$ cat src/rtl/clkdiv_pkg.sv
// Shared definitions for the clock divider and its period meter.
// Holds the default geometry, the meter FSM encoding and the sel-to-period map.
package clkdiv_pkg;

  localparam int DEF_LOG2_MAX = 16;
  localparam int DEF_SEL_W    = 3;
  localparam int DEF_CNT_W    = 18;

  typedef enum logic [1:0] {
    WAIT_FIRST = 2'd0,
    MEASURE    = 2'd1,
    TIMEOUT    = 2'd2
  } meter_state_e;

  // Period in system clocks that a given divider select produces.
  function automatic logic [31:0] sel_to_period(input int unsigned log2_max,
                                                input int unsigned sel);
    return 32'd1 << (log2_max - sel);
  endfunction

endpackage

$ cat src/rtl/clkdiv_meter_if.sv
// Measurement control and result bundle of the divided-clock period meter.
// Optional macro CLKDIV_METER_LOCK_EN adds the locked_o indication.
interface clkdiv_meter_if
  import clkdiv_pkg::*;
#(
  parameter int SEL_W = DEF_SEL_W,
  parameter int CNT_W = DEF_CNT_W
);

  logic             en_i;
  logic             sig_i;
  logic [CNT_W-1:0] period_o;
  logic             valid_o;
  logic [SEL_W-1:0] sel_o;
  logic             match_o;
  logic             timeout_o;
`ifdef CLKDIV_METER_LOCK_EN
  logic             locked_o;

  modport master (output en_i, sig_i,
                  input  period_o, valid_o, sel_o, match_o, timeout_o, locked_o);
  modport slave  (input  en_i, sig_i,
                  output period_o, valid_o, sel_o, match_o, timeout_o, locked_o);
`else
  modport master (output en_i, sig_i,
                  input  period_o, valid_o, sel_o, match_o, timeout_o);
  modport slave  (input  en_i, sig_i,
                  output period_o, valid_o, sel_o, match_o, timeout_o);
`endif

endinterface

$ cat src/rtl/sync_edge_det.sv
// Two-flop synchronizer for an asynchronous level, followed by a delay flop
// that turns the synchronized level into a one-cycle rising-edge strobe.
module sync_edge_det (
  input  logic clk,
  input  logic rst,
  input  logic async_sig,
  output logic rise
);

  logic [1:0] sync_q;
  logic       prev_q;

  // Bring the asynchronous level into the clk domain and keep a delayed copy.
  always_ff @(posedge clk or posedge rst) begin
    if (rst) begin
      sync_q <= 2'b00;
      prev_q <= 1'b0;
    end else begin
      sync_q <= {sync_q[0], async_sig};
      prev_q <= sync_q[1];
    end
  end

  assign rise = sync_q[1] & ~prev_q;

endmodule

$ cat src/rtl/clkdiv_meter.sv
// Divided-clock period meter: counts clk_i cycles between rising edges of
// sig_i, reports the period, decodes the divider select that produces it and
// flags a stuck input with a sticky timeout.
// Optional macro CLKDIV_METER_LOCK_EN adds a three-in-a-row lock indication.
module clkdiv_meter
  import clkdiv_pkg::*;
#(
  parameter int LOG2_MAX = DEF_LOG2_MAX,
  parameter int SEL_W    = DEF_SEL_W,
  parameter int CNT_W    = DEF_CNT_W
) (
  input  logic           clk_i,
  input  logic           rst_i,
  clkdiv_meter_if.slave  bus
);

  localparam logic [CNT_W-1:0] CNT_MAX = '1;

  meter_state_e     state;
  logic [CNT_W-1:0] cnt;
  logic [CNT_W-1:0] period_q;
  logic             valid_q;
  logic [SEL_W-1:0] sel_q;
  logic             match_q;
  logic             timeout_q;
  logic             en_d;
  logic             rise;
  logic             dec_match;
  logic [SEL_W-1:0] dec_sel;
`ifdef CLKDIV_METER_LOCK_EN
  logic [1:0]       lock_cnt;
  logic             locked_q;
`endif

  sync_edge_det u_edge (
    .clk       (clk_i),
    .rst       (rst_i),
    .async_sig (bus.sig_i),
    .rise      (rise)
  );

  // Decode the running count as a legal divider period; the count at the
  // closing edge is the period being reported.
  always_comb begin
    dec_match = 1'b0;
    dec_sel   = '0;
    for (int s = 0; s < 2**SEL_W; s++) begin
      if (32'(cnt) == sel_to_period(LOG2_MAX, s)) begin
        dec_match = 1'b1;
        dec_sel   = SEL_W'(s);
      end
    end
  end

  // Measurement FSM with the period counter and all registered outputs.
  always_ff @(posedge clk_i or posedge rst_i) begin
    if (rst_i) begin
      state     <= WAIT_FIRST;
      cnt       <= '0;
      period_q  <= '0;
      valid_q   <= 1'b0;
      sel_q     <= '0;
      match_q   <= 1'b0;
      timeout_q <= 1'b0;
      en_d      <= 1'b0;
`ifdef CLKDIV_METER_LOCK_EN
      lock_cnt  <= 2'd0;
      locked_q  <= 1'b0;
`endif
    end else begin
      valid_q <= 1'b0;
      en_d    <= bus.en_i;
      if (!bus.en_i) begin
        state <= WAIT_FIRST;
        cnt   <= '0;
        if (en_d) begin
          timeout_q <= 1'b0;
        end
`ifdef CLKDIV_METER_LOCK_EN
        lock_cnt <= 2'd0;
        locked_q <= 1'b0;
`endif
      end else begin
        case (state)
          WAIT_FIRST: begin
            if (rise) begin
              cnt   <= CNT_W'(1);
              state <= MEASURE;
            end
          end
          MEASURE: begin
            if (cnt == CNT_MAX) begin
              timeout_q <= 1'b1;
              state     <= TIMEOUT;
`ifdef CLKDIV_METER_LOCK_EN
              lock_cnt  <= 2'd0;
              locked_q  <= 1'b0;
`endif
            end else if (rise) begin
              period_q <= cnt;
              valid_q  <= 1'b1;
              cnt      <= CNT_W'(1);
              match_q  <= dec_match;
              if (dec_match) begin
                sel_q <= dec_sel;
              end
`ifdef CLKDIV_METER_LOCK_EN
              if (dec_match && (dec_sel == sel_q)) begin
                lock_cnt <= (lock_cnt == 2'd3) ? 2'd3 : 2'(lock_cnt + 2'd1);
                locked_q <= (lock_cnt >= 2'd2);
              end else begin
                lock_cnt <= dec_match ? 2'd1 : 2'd0;
                locked_q <= 1'b0;
              end
`endif
            end else begin
              cnt <= cnt + 1'b1;
            end
          end
          TIMEOUT: begin
            if (rise) begin
              cnt   <= CNT_W'(1);
              state <= MEASURE;
            end
          end
          default: begin
            state <= WAIT_FIRST;
            cnt   <= '0;
          end
        endcase
      end
    end
  end

  assign bus.period_o  = period_q;
  assign bus.valid_o   = valid_q;
  assign bus.sel_o     = sel_q;
  assign bus.match_o   = match_q;
  assign bus.timeout_o = timeout_q;
`ifdef CLKDIV_METER_LOCK_EN
  assign bus.locked_o  = locked_q;
`endif

endmodule

$ cat src/flat_wrapper.sv
// flat-port wrapper written by rule: the top's interface ports become plain ports
module clkdiv_meter_flat import clkdiv_pkg::*;
#(
  parameter int LOG2_MAX = DEF_LOG2_MAX,
  parameter int SEL_W    = DEF_SEL_W,
  parameter int CNT_W    = DEF_CNT_W
)
  (clk_i, rst_i, bus_en_i, bus_sig_i, bus_period_o, bus_valid_o, bus_sel_o, bus_match_o, bus_timeout_o);
  clkdiv_meter_if #(.SEL_W(SEL_W), .CNT_W(CNT_W)) bus_i ();
  input  logic clk_i;
  input  logic rst_i;
  input wire logic [$bits(bus_i.en_i)-1:0] bus_en_i;
  input wire logic [$bits(bus_i.sig_i)-1:0] bus_sig_i;
  output wire logic [$bits(bus_i.period_o)-1:0] bus_period_o;
  output wire logic [$bits(bus_i.valid_o)-1:0] bus_valid_o;
  output wire logic [$bits(bus_i.sel_o)-1:0] bus_sel_o;
  output wire logic [$bits(bus_i.match_o)-1:0] bus_match_o;
  output wire logic [$bits(bus_i.timeout_o)-1:0] bus_timeout_o;
  assign bus_i.en_i = bus_en_i;
  assign bus_i.sig_i = bus_sig_i;
  assign bus_period_o = bus_i.period_o;
  assign bus_valid_o = bus_i.valid_o;
  assign bus_sel_o = bus_i.sel_o;
  assign bus_match_o = bus_i.match_o;
  assign bus_timeout_o = bus_i.timeout_o;
  clkdiv_meter #(.LOG2_MAX(LOG2_MAX), .SEL_W(SEL_W), .CNT_W(CNT_W)) u_core (.clk_i(clk_i), .rst_i(rst_i), .bus(bus_i));
endmodule
$ cat config.mk
export PLATFORM = ihp-sg13g2
export DESIGN_NAME = clkdiv_meter_flat
export DESIGN_NICKNAME = d
export VERILOG_FILES = /design/src/rtl/clkdiv_pkg.sv /design/src/rtl/clkdiv_meter_if.sv /design/src/rtl/sync_edge_det.sv /design/src/rtl/clkdiv_meter.sv /design/src/flat_wrapper.sv
export SDC_FILE = /design/constraint.sdc
export NUM_CORES = 1
export LEC_CHECK = 0
export ABC_AREA = 1
export BUFFER_PORTS_ARGS = -buffer_cell sg13g2_buf_2
export CELL_PAD_IN_SITES_DETAIL_PLACEMENT = 1
export CELL_PAD_IN_SITES_GLOBAL_PLACEMENT = 1
export CORE_ASPECT_RATIO = 0.5
export CORE_MARGIN = 17
export CORE_UTILIZATION = 46
export DETAILED_ROUTE_END_ITERATION = 8
export PLACE_DENSITY = 0.84
export SLEW_MARGIN = 20
export SYNTH_ARGS = -nofsm -noshare
export SYNTH_HDL_FRONTEND = slang
export SYNTH_SLANG_ARGS = --single-unit
$ cat constraint.sdc
create_clock -name clk_i -period 2 [get_ports clk_i]
set_input_delay 0 -clock clk_i [delete_from_list [all_inputs] [get_ports clk_i]]
set_output_delay 0 -clock clk_i [all_outputs]
set_load 0.05 [all_outputs]
==> results.sh, run 1 <==
export IMPL_avgSynthCellArea_um2=15.9
export IMPL_vias=2071
export IMPL_yosys_most_used_dff="dfrbpq_1"
export IMPL_fill_cells=575
export IMPL_area_growth_synth_to_final_pct=21.6
export IMPL_detail_route_wirelength_um=8950
export IMPL_syn_num_nets=265
export IMPL_grt_pass1_vias=2121
export IMPL_cts_root_buffer="buf_4"
export IMPL_antenna_found_initial=0
export IMPL_layout_drive_gt1_share=0.218
export IMPL_nWellTaps=0
export IMPL_p_per_area_nw_per_um2=360
export IMPL_yosysTopAreaCell="dfrbpq_1"
export IMPL_worstPathCellList="nand3_1 > nor3_2 > nand4_1 > nor3_2 > nand4_1 > nor3_2 > nand4_1 > nand3_1 > buf_4 > buf_16 > nand2_2 > o21ai_1"
export IMPL_cp_end_kind="register"
export IMPL_rsz0062_at_grt="yes"
export IMPL_synth_warnings=1
export IMPL_clkSlewWorstSetupHoldPaths_ns=0.05
export IMPL_setup_viol=20
export IMPL_crit_arrival_ns=2.15
export IMPL_drv_fanout=0
export IMPL_max_cap_violations=0
export IMPL_vdd_ir_drop_worst_mv=4.53
export IMPL_hp_class="input port to asynchronous set/reset pin"
export IMPL_max_stage_delay_ns=0.25
export IMPL_coreArea_um2=8570
export IMPL_p_leak_uw=0.213
export IMPL_layout_nets=341
export IMPL_ios=28
export IMPL_ys_types=18
export IMPL_finalCritPeriodShare=1.02
export IMPL_antenna_left=0
export IMPL_grt_pass1_wl_um=13200
export IMPL_cts_buffer_depth=2
export IMPL_drt_iter0_drc=147
export IMPL_first_pass_iters=4
export IMPL_worst_pin_slew_ns=0.346
export IMPL_dp_hpwl_um=6140
export IMPL_cts_buffers=9
export IMPL_violations="setup timing"
export IMPL_maxSlewViolCount=0
export IMPL_final_common_cell="dfrbpq_1"
export IMPL_drc=0
export IMPL_critPathBufInv=2
export IMPL_drt_wirelength_per_cell_um=26.7
export IMPL_clock_latency_ns=0.24
export IMPL_synth_seq_cells=48
export IMPL_period_minus_slack_ns=2.04
export IMPL_start_kind="register"
export IMPL_die_area_um2=17000
export IMPL_max_freq_mhz=490
export IMPL_crit_path_top_delay_cell="nand4_1"
export IMPL_total_power_uw=1810
export IMPL_slew_headroom=0.862
export IMPL_synthTopCellsByArea="dfrbpq_1 57%, nand2_1 9.3%, o21ai_1 9.0%"
export IMPL_status="finished, violations left"
export IMPL_hold_viol=0
export IMPL_io_buffers=27
export IMPL_syn_area_um2=4140
export IMPL_crit_type="register to register"
export IMPL_dieHeight_um=101
export IMPL_finalHoldWorstSlack_ns=0.0567
export IMPL_crit_family="simple AND/OR/NAND/NOR gates"
export IMPL_rows=17
export IMPL_cts_sinks=48
export IMPL_required_ns=2.11
export IMPL_grt_usage=0.0677
export IMPL_mostFrequentLayoutCells="46 x dfrbpq_1, 41 x o21ai_1, 40 x inv_1"
export IMPL_diodes=0
export IMPL_initial_core_util=0.483
export IMPL_finalWorstSetupSlack_ns=-0.0424
export IMPL_die_w_um=168
export IMPL_post_synth_top_area_fraction=0.568
export IMPL_vias_per_cell=6.18
export IMPL_grt_max_degree=9
export IMPL_yosysSeqAreaShare=0.568
export IMPL_htreeDepth=3
export IMPL_cts_tree="done"
export IMPL_place_gp_congestion=0.475
export IMPL_syn_inst=261
export IMPL_overflow=0
export IMPL_skew_ns=0.00677
export IMPL_cp_max_fo=8
-- routing by layer --
| layer | routed length [um] | vias to the layer above | GRT usage |
|---|---|---|---|
| Metal5 | 7 | - | 0 |
| Metal4 | 196 | 2 | 0 |
| Metal3 | 3740 | 31 | 0.111 |
| Metal2 | 5000 | 987 | 0.166 |
| Metal1 | - | 1051 | - |
-- synthesized netlist by cell type (2+ instances only) --
cell,n
nand2b_1,3
dfrbpq_1,48
nand4_1,9
buf_8,4
nor3_1,12
buf_4,2
nand3_1,26
nor2_1,11
o21ai_1,41
nor4_1,4
nor3_2,3
nand2_1,53
inv_1,40
-- cells by family (layout without fill, tap and decap cells) --
kind of cell / count (synthesis) / in the layout / synth area share
compound gates: 43 / 43 / 0.0951
buf+inv: 47 / 121 / 0.0842
flops: 48 / 48 / 0.568
simple gates: 123 / 123 / 0.253
-- flip-flops by register name, summed over array words and instances (netlist names) --
signal and flops:
u_core.bus.period_o 18, u_core.bus.sel_o 3, u_core.bus.match_o 1, u_core.en_d 1, u_core.bus.valid_o 1, u_core.u_edge.prev_q 1
u_core.state 2, u_core.cnt 18, u_core.u_edge.sync_q 2, u_core.bus.timeout_o 1
-- through the flow --
stage               cells  area [um2]  worst slack [ns]  utilization  TNS [ns]
finish                335        5030           -0.0424        0.587    -0.314
global route          335        5030            -0.197        0.587     -5.46
CTS                   317        4670            0.0412        0.545         0
detailed placement    306        4510            0.0554        0.526         0
global placement      306        4510             0.183        0.526         0
floorplan             261        4140             0.358            -         0
-- path summary, 6_finish.rpt --
check,start,endpoint,slack [ns],cells after the start
max,u_core.cnt[0],u_core.bus.period_o[0],-0.04,12
min,rst_i,u_core.bus.period_o[5],0.06,2
min reg2reg,u_core.u_edge.sync_q[0],u_core.u_edge.sync_q[1],0.20,0
max reg2reg,u_core.cnt[0],u_core.bus.period_o[0],-0.04,12
max in group asynchronous,rst_i,u_core.cnt[0],1.38,4
min in group clk_i,u_core.u_edge.sync_q[0],u_core.u_edge.sync_q[1],0.20,0
-- where the power goes --
group / total (uW) / internal (uW) / switching, uW
registers: 1330 / 1320 / 8.72
logic: 118 / 38.5 / 79.3
clock network: 367 / 165 / 201
-- repair_timing --
item                                    in CTS  in global routing
setup buffers                                0                 18
endpoints found under the setup margin       0                 42
gates resized for setup                      0                 35
hold buffers                                 2                  0
hold endpoints to repair                     2                  0
-- area by class of cell --
type | instances | area (um2) | share of cell area
Sequential cell | 48 | 2360 | 0.468
Multi-Input combinational cell | 166 | 1520 | 0.302
Timing Repair Buffer | 72 | 809 | 0.161
Inverter | 40 | 218 | 0.0433
Clock buffer | 9 | 131 | 0.0260
No activity file was read; power rests on OpenSTA's default activity.
==> run 2, diff against run 1 <==
CTS_CLUSTER_DIAMETER = 120   (was default)
RECOVER_POWER = 50   (was default)
SLEW_MARGIN = default   (was 20)
==> results.sh, run 2 (synthesis results as in run 1) <==
export IMPL_drt_wirelength_per_cell_um=26.6
export IMPL_max_cap_violations=0
export IMPL_cp_max_fo=8
export IMPL_clkSlewWorstSetupHoldPaths_ns=0.04
export IMPL_first_pass_iters=4
export IMPL_status="finished, violations left"
export IMPL_cts_buffer_depth=2
export IMPL_drv_fanout=0
export IMPL_drt_iter0_drc=131
export IMPL_antenna_found_initial=0
export IMPL_regArea_um2=2360
export IMPL_finalSetupTns_ns=-0.418
export IMPL_setup_viol=24
export IMPL_htreeDepth=3
export IMPL_required_ns=2.10
export IMPL_swShare=0.159
export IMPL_worst_pin_slew_ns=0.337
export IMPL_skew_ns=0.00652
export IMPL_wl_metal4_um=178
export IMPL_seq_power_share=0.734
export IMPL_clkPwrFrac=0.202
export IMPL_p_int_uw=1520
export IMPL_start_kind="register"
export IMPL_vias=2068
export IMPL_hp_class="input port to asynchronous set/reset pin"
export IMPL_slew_headroom=0.866
export IMPL_nWellTaps=0
export IMPL_layout_nets=341
export IMPL_detail_route_wirelength_um=8900
export IMPL_switchingPower_uw=288
export IMPL_die_area_um2=17000
export IMPL_p_leak_uw=0.213
export IMPL_io_buffers=27
export IMPL_rsz0062_at_grt="yes"
export IMPL_drc=0
export IMPL_die_w_um=168
export IMPL_antenna_left=0
export IMPL_area_growth_synth_to_final_pct=21.2
export IMPL_ios=28
export IMPL_grt_usage=0.0677
export IMPL_cts_sinks=48
export IMPL_comb_power_share=0.064
export IMPL_max_freq_mhz=489
export IMPL_drt_metal2_wl_um=4980
export IMPL_crit_arrival_ns=2.14
export IMPL_cp_end_kind="register"
export IMPL_cts_buffers=9
export IMPL_coreArea_um2=8570
export IMPL_violations="setup timing"
export IMPL_place_gp_congestion=0.475
export IMPL_metal3WireLength_um=3740
export IMPL_vias_per_cell=6.17
export IMPL_stdcell_area_um2=5020
export IMPL_finalCritPeriodShare=1.02
export IMPL_mostFrequentLayoutCells="46 x dfrbpq_1, 41 x o21ai_1, 40 x inv_1, 40 x buf_1, 36 x nand2_1"
export IMPL_multi_input_area_um2=1520
export IMPL_diodes=0
export IMPL_vdd_ir_drop_worst_mv=4.98
export IMPL_overflow=0
export IMPL_hold_viol=0
export IMPL_dieHeight_um=101
export IMPL_finalWorstSetupSlack_ns=-0.0446
export IMPL_initial_core_util=0.483
export IMPL_maxSlewViolCount=0
export IMPL_crit_type="register to register"
export IMPL_final_common_cell="dfrbpq_1"
export IMPL_p_per_area_nw_per_um2=361
export IMPL_grt_max_degree=9
export IMPL_rows=17
export IMPL_placed_area_um2=4510
export IMPL_cts_root_buffer="buf_4"
export IMPL_clock_latency_ns=0.23
export IMPL_cts_tree="done"
export IMPL_dp_hpwl_um=6140
export IMPL_period_minus_slack_ns=2.04
export IMPL_grt_pass1_wl_um=13200
export IMPL_fill_cells=577
export IMPL_grt_pass1_vias=2121
export IMPL_layout_drive_gt1_share=0.191
run 2: changes by cell type in the layout (fill, tap and decap cells not counted):
cell	previous run	this run
buf_1	31	40
buf_2	28	19
run 2: power groups by stage:
| stage | sequential, uW | clock, uW | combinational, uW |
|---|---|---|---|
| 6_report | 1330 | 365 | 116 |
| 5_1_grt | 1330 | 417 | 127 |
| 4_1_cts | 1330 | 375 | 102 |
| 3_5_place_dp | 1340 | 0 | 97.3 |
| 3_3_place_gp | 1340 | 0 | 95.4 |
| 2_1_floorplan | 1360 | 0 | 46.4 |
run 2: area by class of cell:
class                   count  area share
inverters                  40      0.0434
flip-flops and latches     48       0.470
multi-input cells         166       0.303
clock buffers               9      0.0260
repair buffers             72       0.158
run 2: per-layer routing:
layer   GRT usage  vias to the layer above  share of wire
Metal4          0                        0          0.020
Metal1          -                     1051              -
Metal2      0.166                      990           0.56
Metal5          0                        -              0
Metal3      0.111                       27           0.42
run 2: worst paths after layout:
path                                          from                      end  slack, ns  cells after the start
hold / removal                               rst_i   u_core.bus.period_o[5]       0.06                      2
setup / recovery                     u_core.cnt[1]  u_core.bus.period_o[17]      -0.04                     12
setup reg to reg                     u_core.cnt[1]  u_core.bus.period_o[17]      -0.04                     12
max in group asynchronous                    rst_i            u_core.cnt[0]       1.38                      4
min in group clk_i         u_core.u_edge.sync_q[0]  u_core.u_edge.sync_q[1]       0.20                      0
hold reg to reg            u_core.u_edge.sync_q[0]  u_core.u_edge.sync_q[1]       0.20                      0
run 2: per-stage QoR:
stage	instances	total power, uW	utilization	hold slack [ns]	worst slack (ns)
finish	335	1810	0.585	0.0583	-0.0446
global route	335	1870	0.585	0.0543	-0.197
floorplan	261	1410	-	0.0322	0.358
global placement	306	1440	0.526	0.0971	0.183
detailed placement	306	1440	0.526	0.0918	0.0554
CTS	317	1800	0.545	0.0534	0.0412
run 2: repair_timing:
action	in CTS	in global routing
gates resized for setup	0	35
hold endpoints to repair	2	0
setup buffers	0	18
hold buffers	2	0
endpoints found under the setup margin	0	42
run 2: critical path, cell delays in order, from the launching register on:
cell and delay [ns]:
dfrbpq_2 0.21, nand3_1 0.18, nor3_2 0.14, nand4_1 0.18
nor3_2 0.13, nand4_1 0.20, nor3_2 0.15, nand4_1 0.25
nand3_1 0.15, buf_4 0.15, buf_16 0.08, nand2_2 0.04
o21ai_1 0.05
==> run 3, diff against run 2 <==
ABC_AREA = 0   (was 1)
CORE_MARGIN = 24   (was 17)
CORE_UTILIZATION = 48   (was 46)
PLACE_DENSITY = 0.81   (was 0.84)
==> results.sh, run 3 <==
export IMPL_fill_cells=589
export IMPL_wl_metal4_um=242
export IMPL_cts_tree="done"
export IMPL_synth_most_common_cell="dfrbpq_1"
export IMPL_rsz0062_at_grt="no"
export IMPL_vias_per_cell=6.65
export IMPL_cts_buffers=9
export IMPL_setup_viol=0
export IMPL_layout_nets=311
export IMPL_hp_class="input port to asynchronous set/reset pin"
export IMPL_die_area_um2=21900
export IMPL_status="finished, final reports clean"
export IMPL_synth_xor_area_frac=0.0188
export IMPL_clkSlewWorstSetupHoldPaths_ns=0.03
export IMPL_first_pass_iters=4
export IMPL_synth_seq_cells=48
export IMPL_metal3WireLength_um=4070
export IMPL_cp_max_fo=7
export IMPL_grt_pass1_wl_um=14400
export IMPL_nWellTaps=0
export IMPL_dp_hpwl_um=6660
export IMPL_synth_compound_area_frac=0.119
export IMPL_ios=28
export IMPL_crit_path_top_delay_cell="nor4_1"
export IMPL_synthTopCellsByArea="dfrbpq_1 51%, mux2_1 7.5%, o21ai_1 5.3%"
export IMPL_io_buffers=27
export IMPL_skew_ns=0.00416
export IMPL_syn_area_um2=4620
export IMPL_vdd_ir_drop_worst_mv=4.78
export IMPL_finalSetupTns_ns=0
export IMPL_cts_buffer_depth=2
export IMPL_grt_usage=0.0570
export IMPL_synth_mux_area_frac=0.0745
export IMPL_cts_root_buffer="buf_8"
export IMPL_htreeDepth=3
export IMPL_clock_latency_ns=0.18
export IMPL_cpMostUsedCell="nand4_1"
export IMPL_slew_headroom=0.803
export IMPL_die_w_um=187
export IMPL_period_minus_slack_ns=1.55
export IMPL_final_common_cell="buf_1"
export IMPL_yosys_area_share_simple=0.211
export IMPL_diodes=0
export IMPL_ctsResizeCount=0
export IMPL_antenna_found_initial=0
export IMPL_synth_warnings=1
export IMPL_detail_route_wirelength_um=8730
export IMPL_yosys_most_used_dff="dfrbpq_1"
export IMPL_post_synth_top_area_fraction=0.508
export IMPL_yosysTopAreaCell="dfrbpq_1"
export IMPL_rows=17
export IMPL_r2r_start="u_core.cnt[13]"
export IMPL_dieHeight_um=117
export IMPL_max_stage_delay_ns=0.49
export IMPL_overflow=0
export IMPL_required_ns=2.06
export IMPL_mostFrequentLayoutCells="54 x buf_1, 48 x dfrbpq_1, 27 x o21ai_1"
export IMPL_initial_core_util=0.519
export IMPL_grt_pass1_vias=2246
export IMPL_cp_end_kind="register"
export IMPL_layout_drive_gt1_share=0.0525
export IMPL_dp_cells=294
export IMPL_max_cap_violations=0
export IMPL_finalCritPeriodShare=0.773
export IMPL_hold_buffers=2
export IMPL_cts_sinks=48
export IMPL_drt_wirelength_per_cell_um=28.6
export IMPL_vias=2029
export IMPL_p_per_area_nw_per_um2=390
export IMPL_syn_num_nets=259
export IMPL_place_gp_congestion=0.471
export IMPL_crit_arrival_ns=1.60
export IMPL_crit_type="register to register"
export IMPL_drt_iter0_drc=106
export IMPL_p_leak_uw=0.239
export IMPL_start_kind="register"
export IMPL_coreArea_um2=8910
export IMPL_crit_family="simple AND/OR/NAND/NOR gates"
export IMPL_area_growth_synth_to_final_pct=8.40
export IMPL_ys_types=34
export IMPL_worstPathCellList="nand4_1 > nor4_1 > nand4_1 > o21ai_1 > and2_1"
export IMPL_final_cells=305
export IMPL_critPathBufInv=0
export IMPL_max_freq_mhz=647
export IMPL_grt_max_degree=9
export IMPL_worst_pin_slew_ns=0.494
export IMPL_drt_metal2_wl_um=4410
export IMPL_synth_comb_area_leader="simple AND/OR/NAND/NOR gates"
export IMPL_synthTopCellsByCount="48 x dfrbpq_1, 27 x o21ai_1, 19 x mux2_1"
export IMPL_drv_fanout=0
export IMPL_hold_viol=0
export IMPL_yosysSeqAreaShare=0.508
export IMPL_avgSynthCellArea_um2=18.1
export IMPL_postCtsSetupRepairBufs=0
export IMPL_crit_path_start="u_core.cnt[13]"
export IMPL_syn_inst=255
export IMPL_antenna_left=0
export IMPL_drc=0
export IMPL_maxSlewViolCount=0
==> run 3: cell types whose count changed after synthesis, sizes merged, moves of 4 or more <==
cell	change
a21o	+10
a21oi	+10
and2	+5
buf	+10
inv	-31
mux2	+19
nand2	-35
nand2b	+8
nand3	-14
nor3	-7
o21ai	-14
or2	+5
or4	+4
==> run 3: layout make-up <==
cell class / count / area (um2) / share of cell area
Sequential cell: 48 / 2350 / 0.469
Timing Repair Buffer: 58 / 443 / 0.0883
Inverter: 9 / 49.0 / 0.00977
Clock buffer: 9 / 212 / 0.0423
Multi-Input combinational cell: 181 / 1960 / 0.391
==> run 3: logic make-up after synthesis <==
kind of cell	count (synthesis)
compound gates	53
xor+xnor	6
flops	48
buf+inv	26
simple gates	103
mux	19
==> run 3: path summary, 6_finish.rpt <==
| kind | end | depth (start not counted) | slack, ns |
|---|---|---|---|
| max | u_core.cnt[17] | 5 | 0.45 |
| min | u_core.bus.period_o[0] | 2 | 0.11 |
| max reg2reg | u_core.cnt[17] | 5 | 0.45 |
| min reg2reg | u_core.u_edge.sync_q[1] | 0 | 0.19 |
| max in group asynchronous | u_core.bus.period_o[14] | 5 | 1.12 |
| min in group clk_i | u_core.u_edge.sync_q[1] | 0 | 0.19 |
==> run 3: routing by layer <==
metal	global-route usage	share of wire
Metal4	0.00304	0.028
Metal2	0.133	0.51
Metal5	0	0
Metal3	0.0959	0.47
==> run 3: power breakdown <==
part,internal (uW),total [uW],switching (uW)
Clock,331,567,236
Combinational,28.4,81.2,52.7
Sequential,1310,1310,3.52
Total,1660,1960,292
==> run 3: stage by stage <==
stage	total power, uW	worst slack, ns	util	hold WS, ns	area [um2]
after floorplan	1390	0.646	-	0.0322	4620
after global placement	1400	0.533	0.540	0.0919	4820
after detailed placement	1400	0.481	0.540	0.0922	4820
after CTS	1970	0.472	0.568	0.101	5060
after global routing	2020	0.325	0.562	0.116	5010
final	1960	0.455	0.562	0.106	5010
